### src/rtl/timer_multi_cmp.sv
// Prescaled free-running timer with NUM_CMP unsigned (>=) compare channels and level IRQs.
// Optional TIMER_SNAPSHOT_EN: an MTIME_LO read latches the upper word for a tear-free MTIME_HI read.
module timer_multi_cmp #(
    parameter int CNT_W      = 64,
    parameter int NUM_CMP    = 2,
    parameter int PRESCALE_W = 8
) (
    input  logic               clk,
    input  logic               reset,
    input  logic [3:0]         io_addr,
    input  logic               io_we,
    input  logic [31:0]        io_din,
    output logic [31:0]        io_dout,
    output logic [NUM_CMP-1:0] irq
);
    localparam int HI_W = CNT_W - 32;
    localparam logic [CNT_W-1:0]      CNT_ONE  = CNT_W'(1'b1);
    localparam logic [PRESCALE_W-1:0] PCNT_ONE = PRESCALE_W'(1'b1);

    function automatic logic [31:0] zext_hi(input logic [HI_W-1:0] v);
        logic [31:0] r;
        r = 32'd0;
        r[HI_W-1:0] = v;
        return r;
    endfunction

    logic [CNT_W-1:0]      mtime_r;
    logic [CNT_W-1:0]      cmp_r [NUM_CMP];
    logic                  en_r;
    logic [PRESCALE_W-1:0] div_r;
    logic [PRESCALE_W-1:0] pcnt_r;
    logic [NUM_CMP-1:0]    ie_r;
    logic [NUM_CMP-1:0]    irq_r;
    logic [HI_W-1:0]       hi_src_s;
    logic [31:0]           rdata_s;
    logic                  wr_ctrl_s;
    logic                  wr_lo_s;
    logic                  wr_hi_s;
    logic                  tick_s;
    logic [NUM_CMP-1:0]    wr_cmp_lo_s;
    logic [NUM_CMP-1:0]    wr_cmp_hi_s;
    logic [NUM_CMP-1:0]    match_s;

    // Write decode, tick generation and raw compare results.
    always_comb begin
        wr_ctrl_s = io_we && (io_addr == 4'd2);
        wr_lo_s   = io_we && (io_addr == 4'd0);
        wr_hi_s   = io_we && (io_addr == 4'd1);
        tick_s    = en_r && (pcnt_r == div_r);
        for (int k = 0; k < NUM_CMP; k++) begin
            wr_cmp_lo_s[k] = io_we && (io_addr == ({3'(k), 1'b0} + 4'd4));
            wr_cmp_hi_s[k] = io_we && (io_addr == ({3'(k), 1'b0} + 4'd5));
            match_s[k]     = (mtime_r >= cmp_r[k]);
        end
    end

    // Control register and prescaler; a CTRL write restarts the prescale phase.
    always_ff @(posedge clk or posedge reset) begin
        if (reset) begin
            en_r   <= 1'b1;
            div_r  <= {PRESCALE_W{1'b0}};
            ie_r   <= {NUM_CMP{1'b0}};
            pcnt_r <= {PRESCALE_W{1'b0}};
        end else if (wr_ctrl_s) begin
            en_r   <= io_din[0];
            div_r  <= io_din[8 +: PRESCALE_W];
            ie_r   <= io_din[16 +: NUM_CMP];
            pcnt_r <= {PRESCALE_W{1'b0}};
        end else if (tick_s) begin
            pcnt_r <= {PRESCALE_W{1'b0}};
        end else if (en_r) begin
            pcnt_r <= pcnt_r + PCNT_ONE;
        end
    end

    // Counter: a CPU write to either half wins over the tick, without carry into the other half.
    always_ff @(posedge clk or posedge reset) begin
        if (reset) begin
            mtime_r <= {CNT_W{1'b0}};
        end else if (wr_lo_s) begin
            mtime_r[31:0] <= io_din;
        end else if (wr_hi_s) begin
            mtime_r[CNT_W-1:32] <= io_din[HI_W-1:0];
        end else if (tick_s) begin
            mtime_r <= mtime_r + CNT_ONE;
        end
    end

    // Compare registers, written one 32-bit half at a time.
    always_ff @(posedge clk or posedge reset) begin
        if (reset) begin
            for (int k = 0; k < NUM_CMP; k++) begin
                cmp_r[k] <= {CNT_W{1'b1}};
            end
        end else begin
            for (int k = 0; k < NUM_CMP; k++) begin
                if (wr_cmp_lo_s[k]) begin
                    cmp_r[k][31:0] <= io_din;
                end
                if (wr_cmp_hi_s[k]) begin
                    cmp_r[k][CNT_W-1:32] <= io_din[HI_W-1:0];
                end
            end
        end
    end

    // Level IRQs, one cycle behind the register state.
    always_ff @(posedge clk or posedge reset) begin
        if (reset) begin
            irq_r <= {NUM_CMP{1'b0}};
        end else begin
            irq_r <= ie_r & match_s;
        end
    end

`ifdef TIMER_SNAPSHOT_EN
    logic [HI_W-1:0] shadow_r;

    // Upper-word shadow: captured on an MTIME_LO read decode, loaded by an MTIME_HI write.
    always_ff @(posedge clk or posedge reset) begin
        if (reset) begin
            shadow_r <= {HI_W{1'b0}};
        end else if (wr_hi_s) begin
            shadow_r <= io_din[HI_W-1:0];
        end else if (!io_we && (io_addr == 4'd0)) begin
            shadow_r <= mtime_r[CNT_W-1:32];
        end
    end

    assign hi_src_s = shadow_r;
`else
    assign hi_src_s = mtime_r[CNT_W-1:32];
`endif

    // Read mux; unmapped indices return zero.
    always_comb begin
        rdata_s = 32'd0;
        case (io_addr)
            4'd0: rdata_s = mtime_r[31:0];
            4'd1: rdata_s = zext_hi(hi_src_s);
            4'd2: begin
                rdata_s[0]               = en_r;
                rdata_s[8 +: PRESCALE_W] = div_r;
                rdata_s[16 +: NUM_CMP]   = ie_r;
            end
            4'd3: rdata_s[NUM_CMP-1:0] = match_s;
            default: begin
                for (int k = 0; k < NUM_CMP; k++) begin
                    if (io_addr == ({3'(k), 1'b0} + 4'd4)) begin
                        rdata_s = cmp_r[k][31:0];
                    end else if (io_addr == ({3'(k), 1'b0} + 4'd5)) begin
                        rdata_s = zext_hi(cmp_r[k][CNT_W-1:32]);
                    end else begin
                        rdata_s = rdata_s;
                    end
                end
            end
        endcase
    end

    assign io_dout = rdata_s;
    assign irq     = irq_r;

endmodule

### config.mk
export PLATFORM = ihp-sg13g2
export DESIGN_NAME = timer_multi_cmp
export DESIGN_NICKNAME = d
export VERILOG_FILES = /design/src/rtl/timer_multi_cmp.sv
export SDC_FILE = /design/constraint.sdc
export NUM_CORES = 1
export LEC_CHECK = 0
export BUFFER_PORTS_ARGS = -buffer_cell sg13g2_buf_2
export CAP_MARGIN = 20
export CORE_UTILIZATION = 56
export DETAILED_ROUTE_END_ITERATION = 7
export PLACE_DENSITY = 0.89
export SKIP_CTS_REPAIR_TIMING = 1
export SLEW_MARGIN = 20
export SYNTH_ARGS = -nofsm -noshare
export SYNTH_HDL_FRONTEND = slang
export SYNTH_SLANG_ARGS = --single-unit
### constraint.sdc
create_clock -name clk -period 4 [get_ports clk]
set_clock_uncertainty 0.1 [all_clocks]
set_input_delay 0.2 -clock clk [delete_from_list [all_inputs] [get_ports clk]]
set_output_delay 0.2 -clock clk [all_outputs]
set_load 0.02 [all_outputs]
-- Word level (Yosys, flattened, before mapping)
Cells that the tools add are included.
W data, S select, Z words.
- output and inout port bits: 34
- register bits: 213
- memories: 0
- bits of input ports: 39
- latch bits: 0
- RAM bits: 0
- logic and storage cells: 57
- ROM bits: 0
- order comparisons: 2
- mux-type cells: 16
- reductions and logical operators: 15
- equal/unequal tests: 9
- add/subtract/negate cells: 2
- bitwise gates (word level): 2
- shift-type cells: 0
- div/mod/pow operators: 0
- multiply operators: 0
- operators with widths (cell ; number):
    $mux W32 ; 7
    $ge A64 B64 Y1 ; 2
    $add A64 B1 Y64 const B ; 1
    $mux W64 ; 1
    $pmux W14 S3 ; 1
    $pmux W10 S4 ; 1
    $mux W8 ; 3
    $pmux W6 S3 ; 1
    $eq A4 B3 Y1 const B ; 4
    $add A8 B1 Y8 const B ; 1
    $eq A4 B2 Y1 const B ; 2
    $eq A8 B8 Y1 ; 1
    $logic_and A1 B1 Y1 ; 8
    $pmux W1 S4 ; 2
    $eq A4 B1 Y1 const B ; 1
    $logic_not A4 Y1 ; 1
    $reduce_and A2 Y1 ; 2
    $reduce_bool A2 Y1 ; 2
    $reduce_bool A3 Y1 ; 1
    $and A2 B2 Y2 ; 1
    $ne A2 B2 Y1 const B ; 1
    $reduce_or A2 Y1 ; 1
    $not A1 Y1 ; 1

-- Depth between registers and ports, before layout
Gate-level depths: netlist (run 1).
- depth in word-level cells: 6
- depth in mapped cells: 13

-- Least setup slack after synthesis (run 1)
OpenSTA, ideal clock, no wires.
- kind: reg2reg
- start: reg mtime_r[3]
- end: reg mtime_r[58]
- clock period less this slack: 1824 ps
- path slack: 2176 ps
- library setup time: 123 ps
- stages on the path, launching flop included: 14
- arrival: 1602 ps
- path buffers: 5
- path through: dfrbpq_1 buf_8 and4_1 buf_8 nand4_1 buf_4 nor4_2 buf_8 and3_2 buf_8 nand4_1 a21oi_1 nor2_1 a21oi_1
- word-level cells in the longest chain between the ends: 3
- RTL lines (item ; RTL line ; source):
    start: declaration ; 27 ; logic [CNT_W-1:0] mtime_r;
    start signal: assignment ; 79 ; mtime_r <= {CNT_W{1'b0}};
    start signal: assignment ; 81 ; mtime_r[31:0] <= io_din;
    start signal: indexed assignment ; 83 ; mtime_r[CNT_W-1:32] <= io_din[HI_W-1:0];
    $add A64 B1 Y64 ; 85 ; mtime_r <= mtime_r + CNT_ONE;
    $mux W64 ; 84 ; end else if (tick_s) begin
    $mux W32 ; 82 ; end else if (wr_hi_s) begin
Every way passes these cells. The select of a mux whose other input is x is not followed.
A chain may end at the register's enable or synchronous reset.

-- Worst setup path after layout (run 1)
- start: reg mtime_r[58]
- end: out io_dout[0]
- word-level cells in the longest chain between the ends: 2
- RTL lines (item ; RTL line ; source):
    start signal: assignment ; 79 ;
    start signal: indexed assignment ; 83 ;
    start signal: assignment ; 85 ;
    $ge A64 B64 Y1 ; 53 ; match_s[k] = (mtime_r >= cmp_r[k]);
    $pmux W1 S4 ; 138 ; case (io_addr)
    end: declaration ; 13 ; output logic [31:0] io_dout,
Every way passes these cells.

==> summary.md, run 1 <==
| Metric | Value |
|---|---|
| Most frequent cell after synthesis | o21ai_1 |
| Insertion delay to the later sink of the worst-skew pair | ~0.31 ns |
| Max-fanout violation count | 0 |
| TritonCTS clock tree | built |
| Worst hold slack | approximately 0.012 ns |
| Setup CP Type | flip-flop to primary output |
| CTS H-tree lvls | 2 |
| Worst hold start | io_din[7] |
| Final min period | 2.52 ns |
| Post-Syn Area | 25,600 sq um |
| Largest fanout on the critical path | 5 |
| FF-to-FF Start | mtime_r[3] |
| Total track usage | between 10% and 20% |
| Initial Utilization | between 50% and 60% |
| Worst-Margin Slew | ~0.66 ns |
| Wire length per cell | 32.4 um |
| Area Overhead vs Synth | 5.09% |
| RSZ-0062 raised after global routing | no |
| Max Buffers Root-to-Sink | 3 |
| # IOs | between 70 and 80 |
| PD cells | between 200 and 300 nW/um^2 |
| # clock sinks | around 210 |
| Max-cap viol count | 0 |
| LEAKAGE | approximately 1300 nW |
| First-pass GRT wire length | 93,400 um |
| Via count | about 14,000 |
| CP endpoint kind | primary output |
| Most common library cells after synthesis | 267 x o21ai_1, 231 x nand2_1, 225 x buf_1 |
| Largest net degree at the start of global routing | 9 |
| WP data required | roughly 3.7 ns |
| Hold Fails Final Rpt | 0 |
| Area leader, netlist | dfrbpq_1 |
| Number of global-route vias before repair | ~13,000 |
| Detailed Place HPWL | roughly 48,000 um |
| Drc violations | 0 |
| Fraction of layout cells with a size suffix above 1 | under 10% |
| Well-tap cell count | 0 |
| Post-synthesis xor/xnor area fraction | ~4.3% |
| Antenna violations before repair | 0 |
| Fillers | around 2,400 |
| Seq. cell area | about 10,000 sq um |
| Mapped Nets | 1,916 |
| Ys flop type | dfrbpq_1 |
| Metal3 Wirelength | between 20,000 and 30,000 um |
| Gr ovfl total | 0 |
| Drt via density | 7.55 |
| Sequential share of the synthesized area | roughly two fifths |
| Synth area leaders | dfrbpq_1 41%, o21ai_1 9.4%, nand2_1 6.5%, buf_1 6.4%, a22oi_1 4.6% |
| Area taken by multi-input logic gates | 12,500 sq um |
| Routed wire length | around 62,000 um |
| Startpoint types | flip-flop |
| WL Metal2 | between 20,000 and 30,000 um |
| Status | finished clean |
| Fin crit share | 62.9% |
| IO Port Bufs | 72 |
| Slew HR | 73.6% |
| Worst VDD drop | roughly 6.3 mV |
| Die Wd | ~250 um |
| #FFs+latches synth | 213 |
| Setup TNS | 0 ns |
| Total CTS buffers | 32 |
| Cell variety after synth | 32 |
| Max Fclk | just under 400 MHz |
| Antenna diode count | 0 |
| Worst Hold Class | input port to flip-flop |
| Syn_area_per_cell | about 14 sq um |
| First drt pass iteration count | 5 |
| Main combinational cell family by area after synthesis | simple AND/OR/NAND/NOR gates |
| Final Max Tran Viols | 0 |
| R2r setup slk | 1.51 ns |
| Die area | about 62,000 sq um |
| Cells after Synth | 1,877 |
| Post-synthesis compound-gate area fraction | about a fifth |
| Clock Tree Root | buf_8 |
| Row count | 56 |
| Final net count | approximately 1,900 |
| Gpl congestion | a little over 0.5 |
| Simple-gate portion of the synthesized area | between 20% and 30% |
| Crit path launch | mtime_r[58] |
| Core area | ~45,000 sq um |
| WL Metal4 | ~7100 um |
| Chip Height | about 250 um |
| Arrival time worst endpoint | approximately 2.2 ns |
| Mux share of post-synthesis cell area | 0.708% |
| Setup-failing EPs final | 0 |
| Number of DRC markers in iteration 0 | between 1,500 and 2,000 |
| Final ANT Viol Nets | 0 |
| Post-synth top area share | approximately 40% |
| Clock transition at path regs | about 0.030 ns |
| Ys Warns | 1 |
## kinds of logic after synthesis
kind of cell / count (synthesis)
compound gates: 527
buf+inv: 360
mux: 10
xor+xnor: 76
flops: 213
simple gates: 691
## path summary, 6_finish.rpt
path / endpoint / depth (start not counted)
min in group asynchronous: cmp_r[42] / 2
max in group asynchronous: cmp_r[94] / 6
min reg2reg: cmp_r[0] / 2
max reg2reg: mtime_r[53] / 9
max: io_dout[0] / 10
min: cmp_r[71] / 2
## placed cells by master (no fill, tap or decap), types with 55 or more instances in the layout
master | Yosys | layout
inv_1 | 88 | 87
nor2_1 | 120 | 120
dfrbpq_1 | 213 | 213
nand3_1 | 55 | 55
xnor2_1 | 58 | 58
o21ai_1 | 267 | 267
buf_1 | 225 | 182
nand2b_1 | 91 | 91
nand2_1 | 231 | 231
a21oi_1 | 92 | 92
buf_2 | 34 | 72
a22oi_1 | 109 | 109
## report_power, final
part	switching [mW]	internal, mW
Combinational	0.830	0.587
Sequential	0.386	3.43
Clock	0.629	1.12
Total	1.85	5.13
## through the flow
step	utilization (%)	setup WS [ns]	instances	cell area [sq um]	power, mW
3_5_place_dp	56.1	1.61	1859	25400	5.19
6_report	59.6	1.48	1902	26900	6.98
3_3_place_gp	56.1	1.65	1859	25400	5.10
2_1_floorplan	-	1.66	1877	25600	4.87
4_1_cts	59.3	1.51	1893	26800	6.92
5_1_grt	59.6	1.34	1902	26900	7.21
## sequential cells by signal, indices dropped and copies added, names as in the netlist
register,count
cmp_r,128
mtime_r,64
div_r,8
pcnt_r,8
ie_r,2
irq,2
en_r,1
## cell type report
class,instances,area share [%]
Multi-Input combinational cell,1304,46.4
Sequential cell,213,38.7
Inverter,88,1.78
Timing Repair Buffer,263,7.87
Clock buffer,34,5.24
## per-layer routing
metal   global-route usage [%]  share of wire (%)  vias up
Metal1                       -                  -     6586
Metal2                    32.1                 45     6630
Metal3                    19.2                 43     1101
Metal4                    1.01                 12       36
Metal5                       0               0.32        -
## worst max-delay path: stages, from the launching register on
cell	delay [ns]
dfrbpq_1	0.24
buf_1	0.17
xnor2_1	0.09
nor3_1	0.17
nand3_1	0.13
a21o_1	0.15
a221oi_1	0.38
or2_1	0.19
nand2_1	0.06
o21ai_1	0.19
buf_2	0.16
(Power assumes the default switching activity.)
==> inputs of run 2 (changes only) <==
--- a/config.mk
+++ b/config.mk
@@ -5,11 +5,12 @@
 export SDC_FILE = /design/constraint.sdc
 export NUM_CORES = 1
 export LEC_CHECK = 0
+export ABC_AREA = 1
 export BUFFER_PORTS_ARGS = -buffer_cell sg13g2_buf_2
 export CAP_MARGIN = 20
 export CORE_UTILIZATION = 56
 export DETAILED_ROUTE_END_ITERATION = 7
-export PLACE_DENSITY = 0.89
+export PLACE_DENSITY = 0.9
 export SKIP_CTS_REPAIR_TIMING = 1
 export SLEW_MARGIN = 20
 export SYNTH_ARGS = -nofsm -noshare
==> constraint.sdc (replaced) <==
create_clock -name clk -period 2.2 [get_ports clk]
set_clock_uncertainty 0.1 [all_clocks]
set_input_delay 0.11 -clock clk [delete_from_list [all_inputs] [get_ports clk]]
set_output_delay 0.11 -clock clk [all_outputs]
set_load 0.02 [all_outputs]
==> summary.md, run 2 <==
| Metric | Value |
|---|---|
| Status | finished, violations left |
| Failing checks | negative setup slack |
| Max Buffers Root-to-Sink | 3 (unchanged) |
| Syn_area_per_cell | 12.8 sq um (-6.4%) |
| Commonest non-fill, non-tap cells in the layout | 352 x nand2_1, 310 x o21ai_1, 273 x inv_1 |
| Mapped Nets | 2,026 (+5.7%) |
| Number of DRC markers in iteration 0 | 1,603 (-6.6%) |
| Final Instance Area | 28,300 sq um (+5.1%) |
| Row count | 55 (-1.8%) |
| Max-cap viol count | 0 (unchanged) |
| CP endpoint kind | flip-flop |
| Area taken by multi-input logic gates | 11,900 sq um (-4.4%) |
| Logic pwr share | 22.5% (+2.2 points) |
| Largest register FFs | 128 (unchanged) |
| Fillers | 2,223 (-5.5%) |
| Via count | 15,243 (+6.2%) |
| Post-synth top area share | 41.1% (+0.36 points) |
| Insertion delay to the later sink of the worst-skew pair | 0.31 ns (about the same) |
| Chip Height | 248 um (-0.37%) |
| Total CTS buffers | 32 (unchanged) |
| Simple-gate portion of the synthesized area | 23.9% (+0.73 points) |
| CTS H-tree lvls | 2 (unchanged) |
| Area leader, netlist | dfrbpq_1 |
| Most common cell after layout, fill and taps aside | nand2_1 |
| Post-synthesis xor/xnor area fraction | 1.83% (-2.5 points) |
| Fraction of layout cells with a size suffix above 1 | 9.49% (+3.7 points) |
| Max Fclk | approximately 390 MHz |
| Antenna diode count | 0 (unchanged) |
| Startpoint types | flip-flop |
| Total track usage | 13.1% (+0.37 points) |
| Clock transition at path regs | 0.03 ns (about the same) |
| Biggest register | cmp_r |
| First drt pass iteration count | 5 (unchanged) |
| P_sw | 3.85 mW (+110%) |
| Area Overhead vs Synth | 11.5% |
| Detailed Place HPWL | 49,600 um (+4.5%) |
| Hold Fails Final Rpt | 0 (unchanged) |
| Arrival time worst endpoint | 2.69 ns (+0.47 ns) |
| TritonCTS clock tree | built |
| Final Instance Count excl. Fillers | 2,181 (+15%) |
| Int Power | 9.72 mW (+89%) |
| First-pass GRT wire length | 95,200 um (+1.9%) |
| Drc violations | 0 (unchanged) |
| Synth area leaders | dfrbpq_1 41%, o21ai_1 11%, nand2_1 11%, inv_1 5.9%, a22oi_1 4.9% |
| Post-Syn Area | 25,400 sq um (-0.87%) |
| Final Max Tran Viols | 0 (unchanged) |
| Max-fanout violation count | 0 (unchanged) |
| Final ANT Viol Nets | 0 (unchanged) |
| #FFs+latches synth | 213 (unchanged) |
| Clock Tree Root | buf_8 |
| Switching share of power | 28.4% (+1.9 points) |
| Wire length per cell | 29.2 um (-9.7%) |
| Ys Warns | 1 (unchanged) |
| Largest fanout on the critical path | 4 (-1) |
| Gr ovfl total | 0 (unchanged) |
| Cell variety after synth | 32 (unchanged) |
| Final Power | 13.6 mW (+94%) |
| Die area | 61,500 sq um (-0.75%) |
| # IOs | 73 (unchanged) |
| Antenna violations before repair | 0 (unchanged) |
| Placed cells | 2,090 (+12%) |
| Setup CP Type | flip-flop to flip-flop |
| Die Wd | 248 um (-0.37%) |
| Seq. cell area | 10,400 sq um (about the same) |
| IO Port Bufs | 72 (unchanged) |
| # clock sinks | 213 (unchanged) |
| Fin crit share | 118% |
| Main combinational cell family by area after synthesis | simple AND/OR/NAND/NOR gates |
| Sequential share of power | 54.0% (-0.6 points) |
| Mux share of post-synthesis cell area | 0% (-0.71 points) |
| Core area | 44,200 sq um (-2.2%) |
| Gpl congestion | 0.578 (+13%) |
| Routed wire length | 63,700 um (+3.5%) |
| Ys flop type | dfrbpq_1 |
| Most common library cells after synthesis | 374 x nand2_1, 310 x o21ai_1, 274 x inv_1 |
| Worst-Margin Slew | 0.420 ns (-0.242 ns) |
| Drt via density | 6.99 (-7.4%) |
| Setup-failing EPs final | 41 (+41) |
| LEAKAGE | 1170 nW (-11%) |
| PD cells | 479 nW/um^2 (+85%) |
| Post-synthesis compound-gate area fraction | 20.4% (-0.11 points) |
| Well-tap cell count | 0 (unchanged) |
| RSZ-0062 raised after global routing | yes |
| Dpl cell area | 25,900 sq um (+2.2%) |
| Number of global-route vias before repair | 13,423 (+2.0%) |
| Final Util | 64.1% (+4.5 points) |
| Sequential share of the synthesized area | 41.1% (+0.36 points) |
| Worst VDD drop | 5.96 mV (-5.2%) |
| Largest registers | cmp_r (128), mtime_r (64) |
| WP data required | 2.29 ns (-1.41 ns) |
| Final min period | about 2.6 ns |
| Final net count | 2,220 (+14%) |
| Initial Utilization | 57.5% (+0.79 points) |
| Final Worst Setup Slack | -0.393 ns (-1.88 ns) |
| Worst Hold Class | input port to flip-flop |
| Clock share of power | 23.5% (-1.6 points) |
| Slew HR | 83.2% (+9.7 points) |
| Most frequent cell after synthesis | nand2_1 |
| Largest net degree at the start of global routing | 9 (unchanged) |
| Cells after Synth | 1,987 (+5.9%) |
[run 2: cell type report]
type | instances | area share (%)
clock buffers | 34 | 4.98
repair buffers | 337 | 10.5
multi-input cells | 1316 | 42.2
inverters | 281 | 5.49
flip-flops and latches | 213 | 36.8
[run 2: worst max-delay path, cell delays in order, from the launching register on]
cell      delay [ns]
dfrbpq_2        0.20
nand2_2         0.07
nor3_2          0.11
nand4_1         0.21
nor3_2          0.14
nand4_1         0.13
buf_2           0.14
nor3_2          0.12
buf_1           0.10
buf_1           0.08
nand4_1         0.15
buf_2           0.12
nor3_2          0.10
nand4_1         0.11
buf_2           0.12
nor3_2          0.18
nand2_2         0.08
nand2_2         0.04
nand3_1         0.09
nand2_2         0.05
nand2_2         0.03
[run 2: metrics by stage]
stage | hold slack (ns) | TNS (ns) | setup WS [ns]
finish | 0.0846 | -8.92 | -0.393
detailed placement | 0.183 | -2.41 | -0.230
global placement | 0.178 | -0.0102 | -0.00851
CTS | -0.128 | -4.41 | -0.285
floorplan | 0.163 | -0.00584 | -0.00547
global route | 0.0746 | -14.08 | -0.535
[run 2: kinds of logic after synthesis]
group | Yosys count
AO/OA/AOI/OAI | 540
XOR/XNOR | 32
buffers and inverters | 458
flip-flops | 213
AND/OR/NAND/NOR | 744
[run 2: final timing paths]
check                           slack (ns)  startpoint  depth (start not counted)          end
worst max-delay path                 -0.39  mtime_r[0]                         20  mtime_r[61]
worst min-delay path                  0.08       io_we                          3    cmp_r[80]
worst max register to register       -0.39  mtime_r[0]                         20  mtime_r[61]
worst min register to register        0.19   cmp_r[19]                          2    cmp_r[19]
max in group asynchronous             1.32       reset                          5    cmp_r[88]
min in group asynchronous             0.12       reset                          3  mtime_r[33]
[run 2: power by group through the flow]
stage	Combinational [mW]	Clock (mW)	Sequential, mW
after CTS	2.85	3.17	7.29
after floorplan	2.52	0	6.87
after global placement	2.68	0	7.27
final	3.06	3.19	7.32
after detailed placement	2.83	0	7.32
after global routing	3.34	3.29	7.39
[run 2: per-layer routing]
layer / GRT usage, % / up-vias / routed length [um]
Metal3: 19.8 / 1248 / 26900
Metal1: - / 7075 / -
Metal4: 1.65 / 36 / 8260
Metal5: 0 / - / 272
Metal2: 32.5 / 6884 / 28200
